<file path="config.mk">
export PLATFORM = ihp-sg13g2
export DESIGN_NAME = leds_lab2_flat
export DESIGN_NICKNAME = d
export VERILOG_FILES = /design/src/rtl/leds_lab2_if.sv /design/src/rtl/leds_lab2.sv /design/src/flat_wrapper.sv
export SDC_FILE = /design/constraint.sdc
export NUM_CORES = 1
export LEC_CHECK = 0
export ABC_CLOCK_PERIOD_IN_PS = 2300
export BUFFER_PORTS_ARGS = -buffer_cell sg13g2_buf_2
export CAP_MARGIN = 25
export CORE_MARGIN = 20
export CORE_UTILIZATION = 50
export CTS_CLUSTER_DIAMETER = 120
export CTS_CLUSTER_SIZE = 5
export DETAILED_ROUTE_END_ITERATION = 10
export PLACE_DENSITY = 0.75
export SLEW_MARGIN = 10
export SYNTH_ARGS = -nofsm -noshare
export SYNTH_HDL_FRONTEND = slang
export SYNTH_SLANG_ARGS = --single-unit
</file>
<file path="constraint.sdc">
create_clock -name clk -period 2.3 [get_ports clk]
set_input_delay 0.115 -clock clk [delete_from_list [all_inputs] [get_ports clk]]
set_output_delay 0.115 -clock clk [all_outputs]
set_load 0.005 [all_outputs]
</file>
<file path="src/rtl/leds_lab2_if.sv">
// leds_lab2_if: switch inputs and LED/segment/anode outputs of the Lab 2 block.
//   switch1 [3:0]  first operand, shown on digit 0
//   switch2 [3:0]  second operand, shown on digit 1
//   leds    [4:0]  sum switch1 + switch2
//   seg     [6:0]  {g,f,e,d,c,b,a}, active-low
//   anode   [1:0]  digit enables, active-low
// master: the board/switch side (drives switches, observes outputs).
// slave : the leds_lab2 block.
interface leds_lab2_if;
    logic [3:0] switch1;
    logic [3:0] switch2;
    logic [4:0] leds;
    logic [6:0] seg;
    logic [1:0] anode;

    modport master (
        output switch1,
        output switch2,
        input  leds,
        input  seg,
        input  anode
    );

    modport slave (
        input  switch1,
        input  switch2,
        output leds,
        output seg,
        output anode
    );
endinterface

</file>
<file path="src/rtl/leds_lab2.sv">
// leds_lab2: adds two 4-bit switch values onto five LEDs and shows both
// values in hex on a time-multiplexed pair of common-anode 7-segment digits.
// Ports:
//   clk    rising-edge system clock
//   reset  synchronous, active-low
//   bus    leds_lab2_if.slave (switch1, switch2, leds, seg, anode)
// Parameter:
//   REFRESH_DIV  clk cycles per digit slot (minimum 2)
// Build option:
//   LEDS_REG_EN  when defined, leds is registered (1-cycle latency, cleared
//                by reset); otherwise leds is purely combinational.
module leds_lab2 #(
    parameter int REFRESH_DIV = 100000
) (
    input  logic        clk,
    input  logic        reset,
    leds_lab2_if.slave  bus
);

    localparam int CW = (REFRESH_DIV > 2) ? $clog2(REFRESH_DIV) : 1;
    localparam logic [CW-1:0] CNT_LAST = CW'(REFRESH_DIV - 1);

    logic [CW-1:0] cnt_reg;
    logic [CW-1:0] cnt_next;
    logic          sel_reg;
    logic          sel_next;
    logic          act_reg;
    logic [4:0]    sum_next;
    logic [3:0]    nibble;
    logic [6:0]    hex_code;

    assign sum_next = {1'b0, bus.switch1} + {1'b0, bus.switch2};

`ifdef LEDS_REG_EN
    logic [4:0] leds_reg;

    always_ff @(posedge clk) begin
        if (!reset) begin
            leds_reg <= 5'b00000;
        end else begin
            leds_reg <= sum_next;
        end
    end

    assign bus.leds = leds_reg;
`else
    assign bus.leds = sum_next;
`endif

    // The counter holds at 0 on the edge that raises act, so the first slot
    // after release lasts a full REFRESH_DIV cycles like every later slot.
    always_comb begin
        cnt_next = cnt_reg;
        sel_next = sel_reg;
        if (act_reg) begin
            if (cnt_reg == CNT_LAST) begin
                cnt_next = '0;
                sel_next = ~sel_reg;
            end else begin
                cnt_next = cnt_reg + 1'b1;
            end
        end
    end

    always_ff @(posedge clk) begin
        if (!reset) begin
            cnt_reg <= '0;
            sel_reg <= 1'b0;
            act_reg <= 1'b0;
        end else begin
            cnt_reg <= cnt_next;
            sel_reg <= sel_next;
            act_reg <= 1'b1;
        end
    end

    // Digit gi is lit only when active and selected; at most one is ever low.
    genvar gi;
    generate
        for (gi = 0; gi < 2; gi++) begin : g_anode
            assign bus.anode[gi] = ~(act_reg && (sel_reg == gi[0]));
        end
    endgenerate

    assign nibble = sel_reg ? bus.switch2 : bus.switch1;

    always_comb begin
        hex_code = 7'b1111111;
        case (nibble)
            4'h0: hex_code = 7'b1000000;
            4'h1: hex_code = 7'b1111001;
            4'h2: hex_code = 7'b0100100;
            4'h3: hex_code = 7'b0110000;
            4'h4: hex_code = 7'b0011001;
            4'h5: hex_code = 7'b0010010;
            4'h6: hex_code = 7'b0000010;
            4'h7: hex_code = 7'b1111000;
            4'h8: hex_code = 7'b0000000;
            4'h9: hex_code = 7'b0010000;
            4'hA: hex_code = 7'b0001000;
            4'hB: hex_code = 7'b0000011;
            4'hC: hex_code = 7'b1000110;
            4'hD: hex_code = 7'b0100001;
            4'hE: hex_code = 7'b0000110;
            4'hF: hex_code = 7'b0001110;
            default: hex_code = 7'b1111111;
        endcase
    end

    assign bus.seg = act_reg ? hex_code : 7'b1111111;

endmodule

</file>
<file path="src/flat_wrapper.sv">
// flat-port wrapper written by rule: the top's interface ports become plain ports
module leds_lab2_flat 
#(
    parameter int REFRESH_DIV = 100000
)
  (clk, reset, bus_switch1, bus_switch2, bus_leds, bus_seg, bus_anode);
  leds_lab2_if bus_i ();
  input  logic clk;
  input  logic reset;
  input wire logic [$bits(bus_i.switch1)-1:0] bus_switch1;
  input wire logic [$bits(bus_i.switch2)-1:0] bus_switch2;
  output wire logic [$bits(bus_i.leds)-1:0] bus_leds;
  output wire logic [$bits(bus_i.seg)-1:0] bus_seg;
  output wire logic [$bits(bus_i.anode)-1:0] bus_anode;
  assign bus_i.switch1 = bus_switch1;
  assign bus_i.switch2 = bus_switch2;
  assign bus_leds = bus_i.leds;
  assign bus_seg = bus_i.seg;
  assign bus_anode = bus_i.anode;
  leds_lab2 #(.REFRESH_DIV(REFRESH_DIV)) u_core (.clk(clk), .reset(reset), .bus(bus_i));
endmodule
</file>
==> run_results.csv, run 1 <==
group,metric,value,unit
placement,dp.cells,205,
global_routing,grt_pass1_wl,6638,um
timing,final.min_clock_period,1.455,ns
global_routing,antenna_found_initial,0,
global_routing,track_usage,0.04924,
worst_hold_path,hp-class,"in2reg",
routing,ant_nets,0,
setup_path,crit_chain,"mux2_1 > buf_1 > nor2_1 > xnor2_1 > a21o_1 > buf_2",
timing,timing.fmax,0.6873,GHz
logic_synthesis,synthCells,165,
die,pin_count,24,
setup_path,regToRegSetupSlack,0.92,ns
clocking,htree_levels,2,
clocking,cts.sinks,19,
setup_path,cp.arrival,1.34,ns
logic_synthesis,ys_ff_latch,19,
clocking,cts_resized,0,
worst_hold_path,min_from,"reset",
pwr,p_sw,0.1090,mW
layout,antennaDiodeCount,0,
logic_synthesis,synth_cell_types,27,
setup_path,worst_r2r_path_depth,5,
layout,post-route-util,0.6291,
timing,worst-slew-pin-transition,0.2800,ns
clocking,postCtsHoldBufs,0,
timing,finClkSkew,0.005235,ns
routing,firstDrtPassIters,4,
setup_path,r2r-end,"u_core.cnt_reg[9]",
routing,drt-initial-drc-count,82,
setup_path,crit_buf_inv,2,
setup_path,slowest_delay,0.29,ns
placement,dp.final_hpwl,3208,um
timing,hold_viol,0,
logic_synthesis,synth_warnings,1,
global_routing,grt_pass1_vias,1169,
setup_path,end_kind,"output pin",
timing,final.setup.tns,0,ns
routing,drt-metal2-wl,2238,um
timing,post-route-period-util,0.6326,
pwr,seqPwrFrac,0.705,
worst_hold_path,hold_depth,2,
layout,area_growth,15.18,%
setup_path,cp_max_fo,8,
logic_synthesis,synth.avg_cell_area,14.70,um^2
logic_synthesis,synthTopCellsByArea,"dfrbpq_1, xnor2_1, xor2_1",
die,rows,17,
routing,dr_wl_metal4,73,um
pwr,p_clk_frac,0.173,
clocking,cts_tree,"done",
clocking,root_buffer,"buf_2",
timing,final-setup-viol-count,0,
pwr,cell_internal_pwr,0.5310,mW
setup_path,r2r-start,"u_core.cnt_reg[0]",
setup_path,crit_path_top_delay_cell,"dfrbpq_1",
clocking,path_clk_slew,0.06,ns
logic_synthesis,ys_seq_area_frac,0.3837,
layout,final_cell_area,2794,um^2
layout,layout-drive-gt1-share,0.1422,
pwr,peakVddDrop,1.750,mV
clocking,clk_latency,0.19,ns
setup_path,crit_type,"reg2out",
global_routing,globalRoute.totalOverflow,0,
pwr,p_per_area,229.1,nW/um^2
timing,drv_fanout,0,
job,max_cap_violations,0,
die,tap_cells,0,
die,fp.dieArea,12020,um^2
pwr,pwr-share-comb,0.122,
routing,wirelength,3970,um
placement,post_dp_cell_area,2743,um^2
clocking,numCtsBuffers,5,
pwr,sw_frac_of_total,0.1702,
layout,largest_register_ffs,17,
global_routing,grt_max_degree,9,
routing,wl_metal3,1657,um
routing,top_layer_used,"Metal4",
clocking,clock_path_buffers,2,
logic_synthesis,yosysTopAreaCell,"dfrbpq_1",
clocking,cts_post_setup_buffers_inserted,0,
logic_synthesis,synthFlopType,"dfrbpq_1",
die,start_util,0.5462,
setup_path,worstPathRequired,2.18,ns
routing,vias,1137,
die,die_y,109.7,um
timing,rsz0062_at_grt,"false",
status,outcome,"finished, final reports clean",
timing,relSlewSlack,0.8884,
layout,final_cells,211,
placement,place.gp.congestion,0.4759,
placement,io_buffer_count,23,
logic_synthesis,syn_area,2426,um^2
setup_path,startpoint_type,"flip-flop",
layout,final_nets,222,
routing,wl_per_cell,18.82,um
timing,drv_slew,0,
setup_path,cp_num_cells,6,
routing,drc,0,
die,core,4442,um^2
die,die_w,109.7,um
worst_hold_path,hold_end,"u_core.cnt_reg[8]",
routing,via_per_inst,5.389,
logic_synthesis,yosysTopAreaCellShare,0.3837,
setup_path,path_delay_family,"flip-flops",
pwr,p_leak,111.1,nW
## worst max path at each step
| stage | start | end | slack [ns] |
|---|---|---|---|
| 2_1_floorplan | u_core.act_reg | u_core.cnt_reg[16] | 1.27 |
| 3_3_place_gp | u_core.cnt_reg[0] | u_core.cnt_reg[5] | 1.03 |
| 3_5_place_dp | u_core.cnt_reg[0] | u_core.cnt_reg[9] | 0.96 |
| 4_1_cts | u_core.sel_reg | bus_seg[1] | 0.83 |
| 5_1_grt | u_core.sel_reg | bus_seg[3] | 0.69 |
| 6_report | u_core.sel_reg | bus_seg[1] | 0.85 |
## per-stage QoR
step	hold WS [ns]	setup slack (ns)	total power [mW]
floorplan	0.1472	1.269	0.5045
global placement	0.3087	1.031	0.5340
finish	0.1366	0.8451	0.6401
global route	0.1176	0.6943	0.6683
CTS	0.1252	0.8262	0.6468
detailed placement	0.3216	0.9565	0.5366
## worst register-to-register path, stage delays in order (launching register included)
cell and delay, ns:
dfrbpq_1 0.23, nand4_1 0.28, buf_1 0.18, or3_1 0.21
o21ai_1 0.26, nor2_1 0.09
## routing by layer
metal,up-vias,GRT usage
Metal3,15,0.07713
Metal2,482,0.1260
Metal1,640,-
Metal4,0,0
Metal5,-,0
## cell usage after synthesis (5+ instances only)
cell type / number
nor2b_1: 7
nor4_1: 5
xnor2_1: 14
nand2_1: 11
mux2_1: 5
o21ai_1: 8
a21oi_1: 10
nand4_1: 6
nand3_1: 5
nor2_1: 13
dfrbpq_1: 19
xor2_1: 9
inv_1: 8
and2_1: 14
## placed cells by master, fill, tap and decap left out, types with 2 or more instances in the layout
master	count
xnor2_1	14
nor3_1	4
inv_1	9
nand3_1	5
nand2b_1	4
nand4_1	6
a21oi_1	10
buf_2	28
nor2b_1	7
and2_1	14
tiehi	19
nand2_1	11
o21ai_1	8
xor2_1	9
mux2_1	5
or3_2	2
dfrbpq_1	19
buf_1	7
nor4_1	5
or3_1	4
nor2_1	13
a21o_1	4
## power groups by stage
stage / clock [mW] / sequential (mW) / combinational (mW)
after floorplan: 0 / 0.458 / 0.0465
after global placement: 0 / 0.458 / 0.0757
after global routing: 0.130 / 0.451 / 0.0879
after detailed placement: 0 / 0.459 / 0.0781
after CTS: 0.117 / 0.451 / 0.0785
final: 0.110 / 0.451 / 0.0781
## cell families (layout without fill, tap and decap cells)
kind of cell           count (synthesis)  after routing  synth area share
flip-flops                            19             19            0.3837
AO/OA/AOI/OAI                         23             23           0.09273
other                                  1             19          0.002992
XOR/XNOR                              23             23            0.1376
AND/OR/NAND/NOR                       78             78            0.2977
multiplexers                           5              5           0.03740
buffers and inverters                 16             44           0.04787
## area by class of cell
type                            instances  area [um^2]
Sequential cell                        19        930.8
Fill cell                             250         1647
Inverter                                8        43.55
Clock inverter                          1        5.443
Multi-Input combinational cell        129         1372
Clock buffer                            5        45.36
Timing Repair Buffer                   30        259.5
Tie cell                               19        137.9
No activity file was read; power rests on OpenSTA's default activity.
==> run 2: changes to the inputs <==
Settings changed: ABC_CLOCK_PERIOD_IN_PS 2300 to 1500.
Clock period 2.3 ns to 1.5 ns, I/O delays scaled along.
==> run 2 against run 1 <==
Sequential share of layout area fell by 0.11 points. Count of clock-buffer cells in the layout did not move. Design area rose by 0.32%. Clock skew rose by 0.0063 ns. Highest routed layer unchanged.
==> run_results.csv, run 2 (synthesis gave the netlist of run 1 again) <==
group,metric,value,unit
status,outcome,"finished, final reports clean",
routing,drt-initial-drc-count,81,
layout,layout-drive-gt1-share,0.1462,
timing,finClkSkew,0.01157,ns
setup_path,r2r-end,"u_core.cnt_reg[14]",
setup_path,worst_r2r_path_depth,5,
placement,io_buffer_count,23,
die,fp.dieArea,12020,um^2
routing,firstDrtPassIters,4,
die,start_util,0.5462,
routing,ant_nets,0,
placement,dp.final_hpwl,3468,um
timing,relSlewSlack,0.8883,
pwr,p_per_area,354.6,nW/um^2
setup_path,regToRegSetupSlack,0.26,ns
global_routing,grt_pass1_wl,7135,um
routing,drt-metal2-wl,2525,um
routing,dr_wl_metal4,79,um
layout,most-common-layout-cells,"buf_2, dfrbpq_1, tiehi",
setup_path,crit_chain,"mux2_2 > buf_1 > nand3_1 > nor2b_1 > o21ai_1 > buf_2",
clocking,htree_levels,2,
setup_path,startpoint_type,"flip-flop",
routing,drc,0,
worst_hold_path,hp-class,"in2reg",
setup_path,r2r-start,"u_core.cnt_reg[0]",
setup_path,end_kind,"output pin",
setup_path,worstPathRequired,1.42,ns
timing,timing.fmax,0.7480,GHz
routing,wl_per_cell,20.33,um
placement,place.gp.congestion,0.4744,
timing,holdWs,0.08719,ns
layout,layout_commonest_cell,"buf_2",
die,core,4442,um^2
setup_path,cp_max_fo,8,
global_routing,grt_pass1_vias,1222,
routing,vias,1207,
clocking,path_clk_slew,0.07,ns
setup_path,slowest_delay,0.29,ns
job,max_cap_violations,0,
routing,top_layer_used,"Metal4",
layout,largest_register_ffs,17,
placement,dp.cells,206,
worst_hold_path,hold_end,"u_core.cnt_reg[11]",
timing,final-setup-viol-count,0,
layout,area_growth,15.56,%
clocking,clk_latency,0.20,ns
clocking,root_buffer,"buf_2",
die,pin_count,24,
setup_path,crit_type,"reg2out",
routing,via_per_inst,5.693,
die,die_y,109.7,um
worst_hold_path,min_from,"reset",
die,die_w,109.7,um
die,rows,17,
layout,final_cells,212,
pwr,peakVddDrop,5.594,mV
pwr,p_leak,114.8,nW
routing,wirelength,4310,um
global_routing,globalRoute.totalOverflow,0,
clocking,numCtsBuffers,5,
timing,hold_viol,0,
routing,wl_metal3,1705,um
timing,drv_fanout,0,
clocking,clock_path_buffers,2,
worst_hold_path,hold_depth,2,
setup_path,crit_path_top_delay_cell,"dfrbpq_1",
global_routing,grt_max_degree,9,
timing,worst-slew-pin-transition,0.2800,ns
global_routing,antenna_found_initial,0,
layout,antennaDiodeCount,0,
clocking,postCtsHoldBufs,0,
timing,rsz0062_at_grt,"false",
timing,drv_slew,0,
setup_path,cp.arrival,1.26,ns
timing,post-route-period-util,0.8913,
clocking,cts_tree,"done",
timing,final.min_clock_period,1.337,ns
global_routing,track_usage,0.05281,
die,tap_cells,0,
layout,final_nets,223,
timing,final.setup.tns,0,ns
clocking,cts.sinks,19,
-- run 2: cell types whose count changed in the layout (fill, tap and decap cells not counted) --
cell    before  now
mux2_1       5    4
mux2_2       0    1
buf_1        7    8
-- run 2: metrics by stage --
stage               setup slack [ns]    util  power (mW)  cell area, um^2
CTS                           0.1187  0.6307       1.001             2801
floorplan                     0.4689       -      0.7736             2556
global route                 0.02180  0.6311       1.033             2803
detailed placement            0.2941  0.6193      0.8246             2751
finish                        0.1630  0.6311      0.9940             2803
global placement              0.3516  0.6193      0.8194             2751
-- run 2: repair_timing --
action	CTS	global route
endpoints found under the setup margin	0	2
hold endpoints to repair	0	0
gates resized for setup	0	1
setup buffers	0	0
-- run 2: cell type report --
cell class / count / area [um^2]
Fill cell: 230 / 1638
Multi-Input combinational cell: 129 / 1374
Sequential cell: 19 / 930.8
Timing Repair Buffer: 31 / 266.7
Tie cell: 19 / 137.9
Clock buffer: 5 / 45.36
Inverter: 8 / 43.55
Clock inverter: 1 / 5.443
-- run 2: power breakdown --
part | switching, mW | internal (mW) | total, mW
logic | 0.0633 | 0.0582 | 0.122
registers | 0.00439 | 0.687 | 0.692
clock network | 0.112 | 0.0684 | 0.181
total | 0.180 | 0.814 | 0.994
-- run 2: layer usage --
| layer | track usage | up-vias |
|---|---|---|
| Metal1 | - | 642 |
| Metal2 | 0.1438 | 541 |
| Metal3 | 0.07624 | 24 |
| Metal4 | 0 | 0 |
| Metal5 | 0 | - |
-- run 2: critical path, delay by kind of cell, from the launching register on --
| family | cells | cell delay, ns |
|---|---|---|
| and+or+nand+nor | 2 | 0.23 |
| buffers and inverters | 2 | 0.27 |
| DFF | 1 | 0.29 |
| AOI/OAI and AO/OA | 1 | 0.09 |
| muxes | 1 | 0.20 |
-- run 2: worst max path at each step --
| stage | from | end | slack [ns] | cells past startpoint |
|---|---|---|---|---|
| 2_1_floorplan | u_core.act_reg | u_core.cnt_reg[16] | 0.47 | 6 |
| 3_3_place_gp | u_core.cnt_reg[0] | u_core.cnt_reg[8] | 0.35 | 5 |
| 3_5_place_dp | u_core.cnt_reg[0] | u_core.cnt_reg[14] | 0.29 | 5 |
| 4_1_cts | u_core.sel_reg | bus_seg[6] | 0.12 | 6 |
| 5_1_grt | u_core.sel_reg | bus_seg[6] | 0.02 | 6 |
| 6_report | u_core.sel_reg | bus_seg[6] | 0.16 | 6 |
==> run 3: changes to the inputs <==
Settings changed: CTS_BUF_LIST set to sg13g2_buf_8.
==> run 3 against run 2 <==
Critical path depth is the same. Register-to-register slack about the same. Core utilization rose by 1.6 points. Worst hold slack gained 0.061 ns. Wire length is 2.9% higher. Non-clock buffer count stayed put. Final cell count unchanged. Fmax up 2.0%. Via count shrank 0.17%. Clock skew is 0.0090 ns lower. Highest routed layer unchanged.
==> run_results.csv, run 3 (synthesis gave the netlist of run 1 again) <==
group,metric,value,unit
status,outcome,"finished, final reports clean",
routing,drc,0,
clocking,cts_tree,"done",
placement,place_ws,0.2941,ns
setup_path,cp_max_fo,8,
layout,largest_register_ffs,17,
timing,relSlewSlack,0.8829,
timing,final.min_clock_period,1.311,ns
routing,firstDrtPassIters,4,
timing,final-setup-viol-count,0,
layout,multi_input_area,1372,um^2
timing,drv_slew,0,
pwr,pwr-share-comb,0.101,
timing,timing.fmax,0.7626,GHz
pwr,p_sw,0.2013,mW
layout,final_nets,223,
global_routing,grt_max_degree,9,
worst_hold_path,min_from,"reset",
pwr,p_leak,112.6,nW
clocking,root_buffer,"buf_8",
setup_path,startpoint_type,"flip-flop",
pwr,cell_internal_pwr,0.9986,mW
timing,rsz0062_at_grt,"false",
clocking,clk_latency,0.14,ns
pwr,sw_frac_of_total,0.1677,
global_routing,antenna_found_initial,0,
pwr,p_clk_frac,0.317,
global_routing,grt_pass1_wl,7315,um
setup_path,worstPathRequired,1.42,ns
timing,worst-slew-pin-transition,0.2936,ns
routing,wl_per_cell,20.92,um
timing,finClkSkew,0.002571,ns
global_routing,globalRoute.totalOverflow,0,
worst_hold_path,hold_depth,2,
job,max_cap_violations,0,
timing,post-route-period-util,0.8742,
timing,hold_viol,0,
die,pin_count,24,
clocking,numCtsBuffers,5,
clocking,cts_resized,0,
setup_path,cp.arrival,1.24,ns
pwr,p_per_area,417.5,nW/um^2
layout,layout-drive-gt1-share,0.1415,
pwr,peakVddDrop,8.500,mV
worst_hold_path,hold_end,"u_core.cnt_reg[6]",
die,start_util,0.5462,
placement,place.gp.congestion,0.4744,
routing,wirelength,4435,um
clocking,clock_path_buffers,2,
clocking,cts_post_setup_buffers_inserted,0,
layout,antennaDiodeCount,0,
setup_path,end_kind,"output pin",
die,core,4442,um^2
die,fp.dieArea,12020,um^2
die,die_y,109.7,um
setup_path,crit_type,"reg2out",
setup_path,r2r-start,"u_core.cnt_reg[0]",
routing,via_per_inst,5.684,
worst_hold_path,hp-class,"in2reg",
die,die_w,109.7,um
routing,ant_nets,0,
pwr,total_power,1.200,mW
clocking,path_clk_slew,0.03,ns
global_routing,grt_pass1_vias,1228,
timing,drv_fanout,0,
setup_path,worst_r2r_path_depth,5,
pwr,seqPwrFrac,0.582,
global_routing,track_usage,0.05494,
routing,drt-initial-drc-count,77,
setup_path,regToRegSetupSlack,0.25,ns
layout,area_growth,18.47,%
layout,layout_commonest_cell,"buf_2",
clocking,cts.sinks,19,
clocking,postCtsHoldBufs,0,
die,rows,17,
layout,most-common-layout-cells,"buf_2, dfrbpq_1, tiehi",
layout,seq_area,930.8,um^2
die,tap_cells,0,
layout,fillCellCount,227,
layout,final_cell_area,2874,um^2
routing,vias,1205,
placement,dp.final_hpwl,3468,um
placement,post_dp_cell_area,2751,um^2
timing,final.setup.tns,0,ns
setup_path,r2r-end,"u_core.cnt_reg[16]",
clocking,htree_levels,2,
placement,io_buffer_count,23,
timing,setup_ws,0.1887,ns
==> run 3: layout make-up <==
type / instances / area share
Clock buffer: 5 / 0.04104
Inverter: 8 / 0.01515
Multi-Input combinational cell: 129 / 0.4773
Timing Repair Buffer: 31 / 0.09280
Sequential cell: 19 / 0.3239
Tie cell: 19 / 0.04798
Clock inverter: 1 / 0.001894
==> run 3: through the flow <==
step | util | hold slack (ns) | instances
after detailed placement | 0.6193 | 0.3069 | 206
after global placement | 0.6193 | 0.3046 | 206
after floorplan | - | 0.1072 | 183
final | 0.6471 | 0.1479 | 212
after CTS | 0.6471 | 0.1485 | 212
after global routing | 0.6471 | 0.1562 | 212
==> run 3: layer usage <==
metal / global-route usage / routed length (um) / up-vias
Metal4: 0 / 75 / 0
Metal1: - / - / 645
Metal3: 0.07416 / 1666 / 23
Metal5: 0 / 0 / -
Metal2: 0.1564 / 2692 / 537
==> run 3: worst max path at each step <==
stage | startpoint | endpoint | slack, ns
finish | u_core.sel_reg | bus_seg[6] | 0.19
global placement | u_core.cnt_reg[0] | u_core.cnt_reg[8] | 0.35
global route | u_core.sel_reg | bus_seg[6] | 0.06
floorplan | u_core.act_reg | u_core.cnt_reg[16] | 0.47
detailed placement | u_core.cnt_reg[0] | u_core.cnt_reg[14] | 0.29
CTS | u_core.sel_reg | bus_seg[6] | 0.19
==> run 3: critical path, stage by stage, from the launching register on <==
cell,delay [ns]
dfrbpq_1,0.27
mux2_1,0.22
buf_1,0.18
nand3_1,0.13
nor2b_1,0.10
o21ai_1,0.09
buf_2,0.10
==> run 3: power by group through the flow <==
stage	sequential, mW	combinational (mW)	clock (mW)
after floorplan	0.702	0.0713	0
after global placement	0.703	0.117	0
after detailed placement	0.703	0.121	0
after CTS	0.698	0.122	0.391
after global routing	0.698	0.138	0.409
final	0.698	0.121	0.381
